`src/rtl/uart_pkg.sv`:
```
// Shared UART constants and the receive FSM state type.
// Used by uart_rx and by uart_clock_divider users.
package uart_pkg;

    localparam int UART_OVERSAMPLE = 16;
    localparam int UART_DATA_BITS  = 8;

    typedef enum logic [1:0] {
        IDLE,
        START,
        DATA,
        STOP
    } uart_rx_state_t;

endpackage

```
`src/rtl/uart_rx_sync.sv`:
```
// Brings the asynchronous rx pin into the clk domain.
// Turns the level-toggling oversampling clock into a one-clk tick.
module uart_rx_sync (
    input  logic clk,
    input  logic rst_n,
    input  logic rx,
    input  logic uart_sampling_clk,
    output logic rx_s,
    output logic tick
);

    logic rx_meta;
    logic samp_q;

    // Both rx flops preset high so reset never looks like a start bit.
    always_ff @(posedge clk or negedge rst_n) begin
        if (!rst_n) begin
            rx_meta <= 1'b1;
            rx_s    <= 1'b1;
            samp_q  <= 1'b0;
        end else begin
            rx_meta <= rx;
            rx_s    <= rx_meta;
            samp_q  <= uart_sampling_clk;
        end
    end

    assign tick = uart_sampling_clk & ~samp_q;

endmodule

```
`src/rtl/uart_rx.sv`:
```
// 8N1 UART receiver: oversampled, bit-centred sampling, with a byte
// output handshake and one-clk framing/overrun error pulses.
module uart_rx
    import uart_pkg::*;
#(
    parameter int DATA_BITS  = UART_DATA_BITS,
    parameter int OVERSAMPLE = UART_OVERSAMPLE
) (
    input  logic                 clk,
    input  logic                 rst_n,
    input  logic                 uart_sampling_clk,
    input  logic                 rx,
    output logic [DATA_BITS-1:0] rx_data,
    output logic                 rx_valid,
    input  logic                 rx_ready,
    output logic                 framing_error,
    output logic                 overrun_error,
    output logic                 rx_busy
);

    localparam int CNT_W = $clog2(OVERSAMPLE);
    localparam int IDX_W = $clog2(DATA_BITS);
    localparam logic [CNT_W-1:0] CNT_MID  = CNT_W'(OVERSAMPLE / 2 - 1);
    localparam logic [CNT_W-1:0] CNT_LAST = CNT_W'(OVERSAMPLE - 1);
    localparam logic [IDX_W-1:0] IDX_LAST = IDX_W'(DATA_BITS - 1);

    logic rx_s;
    logic tick;

    uart_rx_sync u_sync (
        .clk               (clk),
        .rst_n             (rst_n),
        .rx                (rx),
        .uart_sampling_clk (uart_sampling_clk),
        .rx_s              (rx_s),
        .tick              (tick)
    );

    uart_rx_state_t       state, state_n;
    logic [CNT_W-1:0]     cnt, cnt_n;
    logic [IDX_W-1:0]     bit_idx, bit_idx_n;
    logic [DATA_BITS-1:0] shreg, shreg_n;
    logic                 frame_ok;
    logic                 frame_bad;

    always_ff @(posedge clk or negedge rst_n) begin
        if (!rst_n) begin
            state   <= IDLE;
            cnt     <= '0;
            bit_idx <= '0;
            shreg   <= '0;
        end else begin
            state   <= state_n;
            cnt     <= cnt_n;
            bit_idx <= bit_idx_n;
            shreg   <= shreg_n;
        end
    end

    always_comb begin
        state_n   = state;
        cnt_n     = cnt;
        bit_idx_n = bit_idx;
        shreg_n   = shreg;
        frame_ok  = 1'b0;
        frame_bad = 1'b0;
        if (tick) begin
            case (state)
                IDLE: begin
                    if (!rx_s) begin
                        state_n = START;
                        cnt_n   = '0;
                    end
                end
                START: begin
                    // Re-check the line half a bit in; a high line was a glitch.
                    if (cnt == CNT_MID) begin
                        cnt_n = '0;
                        if (!rx_s) begin
                            state_n   = DATA;
                            bit_idx_n = '0;
                        end else begin
                            state_n = IDLE;
                        end
                    end else begin
                        cnt_n = cnt + 1'b1;
                    end
                end
                DATA: begin
                    if (cnt == CNT_LAST) begin
                        shreg_n   = {rx_s, shreg[DATA_BITS-1:1]};
                        cnt_n     = '0;
                        bit_idx_n = bit_idx + 1'b1;
                        if (bit_idx == IDX_LAST) begin
                            state_n = STOP;
                        end
                    end else begin
                        cnt_n = cnt + 1'b1;
                    end
                end
                STOP: begin
                    if (cnt == CNT_LAST) begin
                        state_n   = IDLE;
                        cnt_n     = '0;
                        frame_ok  = rx_s;
                        frame_bad = ~rx_s;
                    end else begin
                        cnt_n = cnt + 1'b1;
                    end
                end
                default: state_n = IDLE;
            endcase
        end
    end

    // Handshake: a byte transfers on any clk edge where rx_valid and rx_ready
    // are both high; rx_valid/rx_data then hold until that transfer happens,
    // and a new frame may replace the byte in the same cycle it is accepted.
    always_ff @(posedge clk or negedge rst_n) begin
        if (!rst_n) begin
            rx_data       <= '0;
            rx_valid      <= 1'b0;
            framing_error <= 1'b0;
            overrun_error <= 1'b0;
        end else begin
            framing_error <= frame_bad;
            overrun_error <= 1'b0;
            if (frame_ok) begin
                if (!rx_valid || rx_ready) begin
                    rx_data  <= shreg;
                    rx_valid <= 1'b1;
                end else begin
                    overrun_error <= 1'b1;
                end
            end else if (rx_valid && rx_ready) begin
                rx_valid <= 1'b0;
            end
        end
    end

    assign rx_busy = (state != IDLE);

endmodule

```
`config.mk`:
```
export PLATFORM = asap7
export DESIGN_NAME = uart_rx
export DESIGN_NICKNAME = d
export VERILOG_FILES = /design/src/rtl/uart_pkg.sv /design/src/rtl/uart_rx_sync.sv /design/src/rtl/uart_rx.sv
export SDC_FILE = /design/constraint.sdc
export NUM_CORES = 1
export LEC_CHECK = 0
export ABC_AREA = 0
export BUFFER_PORTS_ARGS = -buffer_cell BUFx2_ASAP7_75t_R
export CORE_MARGIN = 0.75
export CORE_UTILIZATION = 50
export CORNER = BC
export CTS_CLUSTER_DIAMETER = 20
export CTS_CLUSTER_SIZE = 10
export DETAILED_ROUTE_END_ITERATION = 10
export HOLD_SLACK_MARGIN = 8.0
export PLACE_DENSITY = 0.71
export SKIP_CTS_REPAIR_TIMING = 1
export SYNTH_ARGS = -nofsm -noshare
export SYNTH_HDL_FRONTEND = slang
export SYNTH_SLANG_ARGS = --single-unit
```
`constraint.sdc`:
```
# times in ps, capacitances in fF
create_clock -name clk -period 280 [get_ports clk]
set_input_delay 0 -clock clk [delete_from_list [all_inputs] [get_ports clk]]
set_output_delay 0 -clock clk [all_outputs]
set_load 2 [all_outputs]
```
Word-level counts from Yosys, hierarchy flattened
Index checks and enable logic that the tools add are counted.
{ "totals": {"regBits": 31, "wordCells": 69} }
{ "op_classes": {"bitwise": 3, "add_sub_neg": 2, "reduce_logical": 14, "n_eq_ne": 13, "mux": 26} }
{ "op_table": {"columns": ["op", "count"], "rows": [
  ["2-bit 2-to-1 mux", 6],
  ["4-bit 2-to-1 mux", 3],
  ["2-bit inequality test, second input constant", 6],
  ["4-bit one-hot mux with 3 select lines", 1],
  ["1-bit 2-to-1 mux", 11],
  ["3-bit 2-to-1 mux", 3],
  ["2-bit one-hot mux with 4 select lines", 1],
  ["3-bit one-hot mux with 2 select lines", 1],
  ["2-bit AND reduction", 3],
  ["6-bit AND reduction", 1],
  ["2-bit nonzero test", 3],
  ["5-bit AND reduction", 1],
  ["4-bit by 1-bit adder with 4-bit output, second input constant", 1],
  ["2-bit == test, second input constant", 2],
  ["4-bit by 3-bit == test with 1-bit output, second input constant", 1],
  ["4-bit == test, second input constant", 1],
  ["3-bit by 1-bit adder with 3-bit output, second input constant", 1],
  ["3-bit == test, second input constant", 1],
  ["3-bit AND reduction", 1],
  ["2-bit by 1-bit == test with 1-bit output, second input constant", 1],
  ["2-bit zero test", 1],
  ["2-bit by 1-bit inequality test with 1-bit output, second input constant", 1],
  ["1-bit NOT", 2],
  ["2-bit OR reduction", 1],
  ["4 further kinds", 4]
]} }

Logic depth before layout (Yosys ltp)
Gate-level depths: netlist of the first run.
{ "logic_depth": {"word_depth": 6, "ltp_mapped": 6} }

Cells and area by module
From an unflattened synthesis of the first run, not the netlist that was laid out.
{ "unflattened": {"hier_cells": 140, "hier_area_um2": 22.060} }
{ "by_module_without_submodules": {"columns": ["module", "cells_each", "instances", "seq_area_each_um2", "area_each_um2"], "rows": [
  ["uart_rx", 133, 1, 10.614, 20.645],
  ["uart_rx_sync", 7, 1, 1.137, 1.414]
]} }

Least setup slack after synthesis of the first run
No wires, ideal clock.
{ "synth_timing": {"path_type": "reg2reg", "from": "register cnt[1]", "to": "register bit_idx[0]", "path_stages_with_launch": 7, "path_buffers": 2, "required_ps": 265.3, "setup_ps": 14.7, "synth_period_minus_slack_ps": 185.4, "setup_slack_ps": 94.6, "arrival_time_ps": 170.7, "cell_sequence": "DFFASRHQNx1 BUFx6f OR4x1 OR4x2 BUFx6f NAND2x1 OA21x2"} }
{ "synth_between": {"elab_chain_cells": 3, "elab_cells_between_ends": 5, "classes_between": "eq/ne (4); reduce/logical (1)"} }
{ "synth_rtl": {"columns": ["item", "line", "source"], "rows": [
  ["from (decl)", "uart_rx.sv:40", "logic [CNT_W-1:0] cnt, cnt_n;"],
  ["from (signal assigned)", "uart_rx.sv:54", "cnt <= cnt_n;"],
  ["4-bit == test / 4-bit by 3-bit == test with 1-bit output (equally long branches)", "uart_rx.sv:90, uart_rx.sv:77", null],
  ["2-bit inequality test (no line)", null, null],
  ["5-bit AND reduction (no line) (*)", null, null],
  ["to (signal assigned)", "uart_rx.sv:55", "bit_idx <= bit_idx_n;"],
  ["to (decl)", "uart_rx.sv:41", "logic [IDX_W-1:0] bit_idx, bit_idx_n;"]
]} }
Every way passes the cells marked *; elsewhere a longest branch is shown, timed or not.
A chain may end at the register's enable or synchronous reset.

Worst setup path in the final report of the first run
{ "layout_timing": {"from": "register cnt[0]", "to": "register bit_idx[2]"} }
The elaborated chain is that of the path after synthesis.

==> flow_summary.yaml, run 1 <==
logic_synthesis:
  synth_top_area_share_pct: 52.9
  postSynthAreaPerCell_um2: 0.154
  postSynthCellCount: 144
  synth_cell_types: 28
  yosys.area.top_type: "DFFASRHQNx1"
  synth_warnings: 1
  yosysSeqAreaShare_pct: 52.9
  synthFlopType: "DFFASRHQNx1"
  synth_area_um2: 22.2
  ys_ff_latch: 31
  synthTopCellsByArea: "DFFASRHQNx1 (53%), AOI21x1 (8.4%), AND2x2 (6.7%), INVx1 (4.5%), OR3x1 (3.1%)"
  synthArstFlopShare_pct: 100
floorplan:
  fp.dieArea_um2: 66.7
  rows: 24
  die_w_um: 8.17
  ios: 17
  die_height_um: 8.17
  start_util_pct: 51.6
  fp.coreArea_um2: 43.0
power_and_ir_drop:
  power.density_nw_per_um2: 15800
  ir_drop_mv: 4.22
  leakagePower_uw: 0.0138
timing:
  final_max_slew_viol_count: 0
  hold_viol_final: 0
  grt_setup_unrepaired: "no"
  finalWorstSetupSlack_ps: 72.1
  fin_crit_sh_pct: 74.3
  fin_tns_setup_ps: 0
  worst_pin_slew_ps: 101
  fmax_mhz: 4810
  period_needed_ps: 208
  slew_headroom_pct: 68.4
  fin_skew_ps: 2.35
  finalSetupViolCount: 0
worst_setup_path:
  crit_path_start_kind: "flop"
  crit_fanout: 12
  crit_arrival_ps: 232
  critical_path_class: "flop to flop"
  cp.required_ps: 304
  end_kind: "flop"
cells_and_area:
  final_area_um2: 27.4
  antenna_cells: 0
  drive_gt1_share_pct: 34.1
  areaGrowthSynthToFinish_pct: 23.4
  nNetsFinal: 212
routing:
  vias: 1485
  dr.pass1.iters: 2
  avgRoutedWirePerCell_um: 1.39
  wl_um: 355
  drc: 0
  drt-initial-drc-count: 9
  final_antenna_net_count: 0
  vias_per_cell: 5.80
place:
  routabilityCongestion: 0.516
  place_area_um2: 25.5
  port_buffers: 16
  dp_worst_setup_slack_ps: 77.5
  hpwl_um: 251
clock_tree:
  path_clk_slew_ps: 20
  cts_sinks: 31
  clock_latency_ps: 37
  clock-root-buffer: "BUFx2"
  clock_path_buffers: 2
  cts.htree.levels: 2
  tritoncts: "built"
  cts_made_buffers: 5
min_path:
  hold_class: "input port to flop"
global_route:
  grt.total_usage_pct: 7.14
  grt_max_degree: 32
  overflow: 0
  grt_pass1_vias: 1371
  grt_pass1_wl_um: 606
job:
  maxCapViolCount: 0
run_status:
  status: "complete, no violations"
-- path summary, 6_finish.rpt --
| kind | to | cells after the start | slack, ps | start |
|---|---|---|---|---|
| max | bit_idx[2] | 4 | 72 | cnt[0] |
| min | u_sync.samp_q | 5 | 10 | uart_sampling_clk |
| max reg2reg | bit_idx[2] | 4 | 72 | cnt[0] |
| min reg2reg | u_sync.rx_s | 1 | 32 | u_sync.rx_meta |
| max in group asynchronous | u_sync.rx_meta | 4 | 223 | rst_n |
| min in group asynchronous | rx_data[7] | 4 | 11 | rst_n |
-- power breakdown --
group	switching, µW	internal [µW]	total [µW]	leakage (µW)
registers	39.6	171	210	0.00380
clock network	55.3	60.4	116	0.000565
logic	53.5	53.9	107	0.00948
-- flip-flops by register name, indices dropped and copies added (netlist names) --
register        count
u_sync.rx_s         1
rx_valid            1
state               2
shreg               8
overrun_error       1
u_sync.samp_q       1
rx_data             8
framing_error       1
bit_idx             3
u_sync.rx_meta      1
cnt                 4
-- layer usage --
metal	global-route usage [%]	vias up	routed length, µm
M2	15.5	837	134
M5	2.87	0	10
M7	0	-	0
M1	-	567	-
M3	14.1	65	185
M6	0	0	0
M4	2.54	16	25
-- cells in the mapped netlist (all sizes together), types with 2 or more instances --
cell,number
AOI21,16
DFFASRHQN,31
OR3,8
OA21,5
BUF,6
OAI21,5
OAI22,2
OR4,5
OR2,3
AND3,3
NOR2,4
NAND2,5
AND2,17
INV,23
OA31,2
-- critical path, cell delays in order (launching register included) --
cell and delay, ps:
DFFASRHQNx1 62, OR4x1 43, OR4x2 50, OAI21x1 15
OA31x2 22
-- layout by cell type (no fill, tap or decap) --
master | Yosys | final
OR4x2 | 1 | 1
OA211x2 | 1 | 1
AO21x1 | 1 | 1
AO221x1 | 1 | 1
NOR2x2 | 1 | 1
BUFx2 | 3 | 38
AND4x1 | 1 | 1
AOI211x1 | 1 | 1
NOR2x1 | 3 | 3
AND2x2 | 17 | 17
XOR2x2 | 1 | 1
BUFx8 | 0 | 2
OA31x2 | 2 | 2
AND3x1 | 3 | 3
OAI21x1 | 5 | 5
INVx1 | 23 | 23
OR5x1 | 1 | 1
OAI22x1 | 2 | 2
NAND2x1 | 5 | 5
AO32x1 | 1 | 1
DFFASRHQNx1 | 31 | 31
TIEHIx1 | 1 | 31
AOI21x1 | 16 | 16
OR4x1 | 4 | 4
OA21x2 | 5 | 5
OR3x1 | 8 | 8
OR2x2 | 3 | 3
-- kinds of logic (layout without fill, tap and decap cells) --
logic type / after synthesis / after routing / synth area share (%)
xor gates and xnor gates: 1 / 1 / 0.722
AOI/OAI and AO/OA: 35 / 35 / 19.5
DFF: 31 / 31 / 52.9
and+or+nand+nor: 47 / 47 / 19.4
buffers and inverters: 29 / 63 / 7.35
other: 1 / 31 / 0.197
-- stage by stage --
| stage | power, µW | cells | hold slack (ps) | utilization, % |
|---|---|---|---|---|
| after CTS | 430 | 240 | -40.5 | 61.0 |
| after global placement | 313 | 232 | 1.23 | 59.2 |
| after floorplan | 313 | 174 | -25.8 | - |
| after detailed placement | 316 | 232 | 1.10 | 59.2 |
| final | 433 | 256 | 9.94 | 63.7 |
| after global routing | 449 | 256 | 9.30 | 63.7 |
-- layout make-up --
cell class / instances / area, µm²
timing repair buffer: 32 / 2.33
tap: 48 / 1.40
inverter: 23 / 1.01
clock buffer: 8 / 0.787
tie: 31 / 1.36
sequential: 31 / 11.8
multi-input combinational: 83 / 8.79
fill: 230 / 15.6
(Power assumes the default switching activity.)
==> run 2: changes to the inputs <==
--- a/config.mk
+++ b/config.mk
@@ -5,7 +5,7 @@
 export SDC_FILE = /design/constraint.sdc
 export NUM_CORES = 1
 export LEC_CHECK = 0
-export ABC_AREA = 0
+export ABC_AREA = 1
 export BUFFER_PORTS_ARGS = -buffer_cell BUFx2_ASAP7_75t_R
 export CORE_MARGIN = 0.75
 export CORE_UTILIZATION = 50
@@ -14,7 +14,7 @@
 export CTS_CLUSTER_SIZE = 10
 export DETAILED_ROUTE_END_ITERATION = 10
 export HOLD_SLACK_MARGIN = 8.0
-export PLACE_DENSITY = 0.71
+export PLACE_DENSITY = 0.7
 export SKIP_CTS_REPAIR_TIMING = 1
 export SYNTH_ARGS = -nofsm -noshare
 export SYNTH_HDL_FRONTEND = slang
==> constraint.sdc (replaced) <==
# times in ps, capacitances in fF
create_clock -name clk -period 210 [get_ports clk]
set_input_delay 0 -clock clk [delete_from_list [all_inputs] [get_ports clk]]
set_output_delay 0 -clock clk [all_outputs]
set_load 2 [all_outputs]
==> run 2 against run 1 <==
Net effect: total power up 51%; highest routed layer unchanged; critical endpoint is now shreg[3]; clock power rose by 32%; sequential share of layout area is 6.9 points lower; non-clock buffer count grew 7.
==> flow_summary.yaml, run 2 <==
run_status:
  status: "complete, no violations"
clock_tree:
  cts_made_buffers: 5
  clock_latency_ps: 38
  clock_path_buffers: 2
  cts.htree.levels: 2
  cts_sinks: 31
  clock-root-buffer: "BUFx2"
  path_clk_slew_ps: 22
  tritoncts: "built"
cells_and_area:
  fin_util_pct: 63.9
  drive_gt1_share_pct: 28.3
  final_common_cell: "BUFx2"
  final_cell_mix: "BUFx2 (39), DFFASRHQNx1 (31), TIEHIx1 (31)"
  final_area_um2: 32.7
  nNetsFinal: 255
  finalNonFillerCells: 303
  num-fill-cells: 293
  antenna_cells: 0
  areaGrowthSynthToFinish_pct: 22.3
  top_regs: "rx_data: 8 flops, shreg: 8 flops, cnt: 4 flops"
place:
  hpwl_um: 306
  port_buffers: 16
  place_area_um2: 30.7
  placed_cells: 278
  routabilityCongestion: 0.565
worst_setup_path:
  slowest_stage: "DFFASRHQNx1"
  crit_fanout: 11
  crit_path_start_kind: "flop"
  critical_path_class: "flop to flop"
  crit_start: "cnt[1]"
  r2r-start: "cnt[1]"
  crit_arrival_ps: 219
  cp.required_ps: 235
  critical-path-max-stage-delay_ps: 61
  end_kind: "flop"
  crit_top_cell: "NOR2x2"
  cp_cell_sequence: "NOR2x2 -> NAND3x2 -> NOR2x2 -> NAND2x2 -> BUFx3 -> OAI21x1"
routing:
  drc: 0
  vias: 1645
  avgRoutedWirePerCell_um: 1.36
  wl_um: 412
  wl_m2_um: 162
  wl_m4_um: 25
  wl_m3_um: 213
  final_antenna_net_count: 0
  drt-initial-drc-count: 8
  vias_per_cell: 5.43
  dr.pass1.iters: 2
job:
  maxCapViolCount: 0
timing:
  fin_crit_sh_pct: 92.5
  worst_hold_slack_ps: 11.0
  finalSetupViolCount: 0
  fmax_mhz: 5150
  fin_skew_ps: 2.63
  period_needed_ps: 194
  worst_pin_slew_ps: 104
  slew_headroom_pct: 67.5
  hold_viol_final: 0
  final_max_slew_viol_count: 0
  grt_setup_unrepaired: "no"
  fin_tns_setup_ps: 0
logic_synthesis:
  synthFlopType: "DFFASRHQNx1"
  synth_top_area_share_pct: 43.9
  postSynthAreaPerCell_um2: 0.151
  postSynthCellCount: 177
  ys_ff_latch: 31
  yosysMostFrequentCell: "DFFASRHQNx1"
  synth_area_um2: 26.8
  synthArstFlopShare_pct: 100
  synth_cell_types: 22
  synth_commonest_cells: "DFFASRHQNx1 (31), NAND2x1 (28), INVx1 (27), OAI21x1 (27), NAND3x1 (15)"
  synthTopCellsByArea: "DFFASRHQNx1 (44%), OAI21x1 (12%), NAND2x1 (9.2%), NAND3x1 (9.0%), INVx1 (4.4%)"
  yosysSeqAreaShare_pct: 43.9
  yosys.area.top_type: "DFFASRHQNx1"
  synth_warnings: 1
global_route:
  grt_pass1_vias: 1533
  grtUsagem3_pct: 13.6
  use_m2_pct: 15.1
  gr-max-usage-layer: "M2"
  grt.m4_usage_pct: 2.34
  grt_pass1_wl_um: 666
  grt.total_usage_pct: 6.80
  overflow: 0
  grt_max_degree: 32
power_and_ir_drop:
  leakagePower_uw: 0.0151
  ir_drop_mv: 5.05
  power.density_nw_per_um2: 20100
floorplan:
  die_w_um: 8.81
  die_height_um: 8.81
  fp.coreArea_um2: 51.2
  ios: 17
  rows: 26
  fp.dieArea_um2: 77.7
  start_util_pct: 52.3
min_path:
  hold_start: "uart_sampling_clk"
  hold_class: "input port to flop"
## run 2: changes by cell type in the layout (fill, tap and decap cells not counted), sizes merged, moves of 3 or more
| cell | delta |
|---|---|
| NAND2 | +29 |
| OAI21 | +22 |
| NAND3 | +16 |
| AND2 | -14 |
| AOI21 | -12 |
| INV | +12 |
| NOR2 | +8 |
| OR3 | -8 |
| BUF | +6 |
| NOR3 | +5 |
| OR4 | -5 |
| OA21 | -3 |
| OR2 | -3 |
## run 2: worst max-delay path, delay by kind of cell (launching register included)
family	cells	cell delay [ps]
AND/OR/NAND/NOR	4	79
AO/OA/AOI/OAI	1	10
buffers and inverters	1	27
flip-flops	1	61
## run 2: power breakdown
| group | switching, µW | total [µW] | internal (µW) |
|---|---|---|---|
| clock | 79.6 | 153 | 73.0 |
| sequential | 50.9 | 226 | 175 |
| combinational | 178 | 278 | 100 |
## run 2: metrics by stage
stage / setup slack (ps) / total power (µW)
finish: 15.7 / 656
floorplan: 28.5 / 469
CTS: 17.9 / 652
global placement: 23.9 / 496
detailed placement: 20.6 / 501
global route: 9.34 / 679
## run 2: logic make-up (layout without fill, tap and decap cells)
group / Yosys count / after routing / share of synthesized area [%]
simple gates: 73 / 73 / 32.9
buf+inv: 37 / 81 / 8.12
flops: 31 / 31 / 43.9
other cells: 1 / 31 / 0.163
compound gates: 35 / 35 / 14.9
## run 2: per-layer routing
layer | share of wire, % | vias up
M4 | 6.1 | 13
M5 | 2.2 | 0
M7 | 0 | -
M2 | 39 | 911
M1 | - | 666
M6 | 0 | 0
M3 | 52 | 55
## run 2: path summary, 6_finish.rpt
check	to	slack [ps]	cells after the start
worst max register to register	shreg[3]	16	6
worst min-delay path	u_sync.samp_q	11	5
max in group asynchronous	state[0]	149	6
worst min register to register	u_sync.rx_s	32	1
min in group asynchronous	u_sync.rx_s	12	6
worst max-delay path	shreg[3]	16	6
## run 2: layout make-up
class	count	area, µm²	share of cell area [%]
sequential	31	11.8	35.9
clock inverter	1	0.0875	0.267
tie	31	1.36	4.14
tap	52	1.52	4.63
inverter	34	1.62	4.95
timing repair buffer	39	2.93	8.96
clock buffer	7	0.671	2.05
multi-input combinational	108	12.8	39.1
==> run 3: changes to the inputs <==
--- a/config.mk
+++ b/config.mk
@@ -14,7 +14,7 @@
 export CTS_CLUSTER_SIZE = 10
 export DETAILED_ROUTE_END_ITERATION = 10
 export HOLD_SLACK_MARGIN = 8.0
-export PLACE_DENSITY = 0.7
+export PLACE_DENSITY = 0.66
 export SKIP_CTS_REPAIR_TIMING = 1
 export SYNTH_ARGS = -nofsm -noshare
 export SYNTH_HDL_FRONTEND = slang
==> run 3 against run 2 <==
Net effect: non-clock buffer count down 3; flip-flop and latch count unchanged; worst hold slack worse by 2.3 ps; first-iteration DRC count up 13%; via count up 1.8%; global-route usage about the same; total power down 0.52%; sequential share of layout area up 0.24 points; clock power about the same; critical path depth unchanged; final cell count down 0.99%; worst setup slack worse by 1.1 ps; largest power group unchanged.
==> flow_summary.yaml, run 3 (synthesized netlist as in run 2, its figures left out) <==
run_status:
  status: "complete, no violations"
place:
  routabilityCongestion: 0.579
  hpwl_um: 308
  port_buffers: 16
clock_tree:
  path_clk_slew_ps: 23
  cts.htree.levels: 2
  clock_path_buffers: 2
  clock-root-buffer: "BUFx2"
  cts_sinks: 31
  clock_latency_ps: 37
  tritoncts: "built"
  cts_made_buffers: 5
floorplan:
  start_util_pct: 52.3
  die_height_um: 8.81
  ios: 17
  die_w_um: 8.81
  rows: 26
  fp.coreArea_um2: 51.2
  fp.dieArea_um2: 77.7
routing:
  final_antenna_net_count: 0
  drc: 0
  wl_m4_um: 30
  routed.top_layer: "M5"
  vias_per_cell: 5.58
  wl_um: 413
  vias: 1674
  avgRoutedWirePerCell_um: 1.38
  drt-initial-drc-count: 9
  wl_m3_um: 208
  wl_m2_um: 165
  dr.pass1.iters: 3
cells_and_area:
  final_cell_mix: "BUFx2 (36), DFFASRHQNx1 (31), TIEHIx1 (31)"
  seqCellArea_um2: 11.8
  multi_input_comb_area_um2: 12.8
  final_common_cell: "BUFx2"
  antenna_cells: 0
  num-fill-cells: 287
  drive_gt1_share_pct: 27.4
  top_regs: "rx_data: 8 flops, shreg: 8 flops, cnt: 4 flops"
  areaGrowthSynthToFinish_pct: 21.5
  nNetsFinal: 252
timing:
  grt_setup_unrepaired: "no"
  fmax_mhz: 5120
  worst_pin_slew_ps: 110
  finalSetupViolCount: 0
  period_needed_ps: 195
  fin_crit_sh_pct: 93.0
  fin_tns_setup_ps: 0
  fin_skew_ps: 3.61
  slew_headroom_pct: 65.5
  hold_viol_final: 0
  final_max_slew_viol_count: 0
power_and_ir_drop:
  power_uw: 653
  leakagePower_uw: 0.0150
  ir_drop_mv: 4.75
  power.density_nw_per_um2: 20100
worst_setup_path:
  cp.required_ps: 235
  critical-path-max-stage-delay_ps: 58
  end_kind: "flop"
  r2r-start: "cnt[0]"
  worst_r2r_endpoint: "shreg[3]"
  critical_path_class: "flop to flop"
  ff2ff_setup_slack_ps: 15
  crit_arrival_ps: 220
  crit_fanout: 15
  worst_r2r_path_depth: 6
  crit_top_cell: "NOR2x2"
  slowest_stage: "DFFASRHQNx1"
  cp_cell_sequence: "NOR2x2 -> NAND3x2 -> NOR2x2 -> NAND2x2 -> NAND2x1 -> OAI21x1"
  crit_path_start_kind: "flop"
global_route:
  grt_max_degree: 32
  overflow: 0
  grt_pass1_wl_um: 672
  grt.total_usage_pct: 6.80
  grt_pass1_vias: 1525
job:
  maxCapViolCount: 0
min_path:
  hold_class: "input port to asynchronous set/reset pin"
==> run 3: cell type report <==
| class | count | share of cell area, % |
|---|---|---|
| Sequential cell | 31 | 36.2 |
| Multi-Input combinational cell | 108 | 39.3 |
| Clock buffer | 7 | 2.06 |
| Clock inverter | 1 | 0.269 |
| Tie cell | 31 | 4.17 |
| Timing Repair Buffer | 36 | 8.34 |
| Inverter | 34 | 4.98 |
| Tap cell | 52 | 4.67 |
==> run 3: worst max-delay path, delay by kind of cell, from the launching register on <==
| kind | cells | cell delay (ps) |
|---|---|---|
| flip-flops | 1 | 58 |
| AO/OA/AOI/OAI | 1 | 8 |
| AND/OR/NAND/NOR | 5 | 113 |
==> run 3: routing by layer <==
metal | track usage, % | vias up
M3 | 13.0 | 62
M7 | 0 | -
M5 | 2.01 | 0
M4 | 2.56 | 11
M1 | - | 660
M6 | 0 | 0
M2 | 15.7 | 941
==> run 3: how the worst max path moves through the flow <==
| stage | start | to | slack, ps | cells after the start |
|---|---|---|---|---|
| after floorplan | cnt[1] | shreg[7] | 29 | 7 |
| after global placement | cnt[0] | shreg[2] | 21 | 6 |
| after detailed placement | cnt[0] | shreg[3] | 15 | 6 |
| after CTS | cnt[0] | shreg[3] | 14 | 6 |
| after global routing | cnt[0] | shreg[3] | 5 | 6 |
| final | cnt[0] | shreg[3] | 15 | 6 |
==> run 3: through the flow <==
step                      area, µm²  std cells  setup WS (ps)  hold WS (ps)  utilization (%)
after CTS                      31.5        286           13.9         -42.1             61.5
after floorplan                28.1        207           28.5         -25.8                -
final                          32.5        300           14.6          8.71             63.5
after global routing           32.5        300           5.43          8.25             63.5
after global placement         30.7        278           21.0          1.25             60.0
after detailed placement       30.7        278           15.5          1.13             60.0
==> run 3: report_power, final <==
part | switching [µW] | internal [µW] | total [µW]
Clock | 79.8 | 73.0 | 153
Combinational | 181 | 99.0 | 280
Sequential | 45.8 | 175 | 221
Total | 306 | 347 | 653
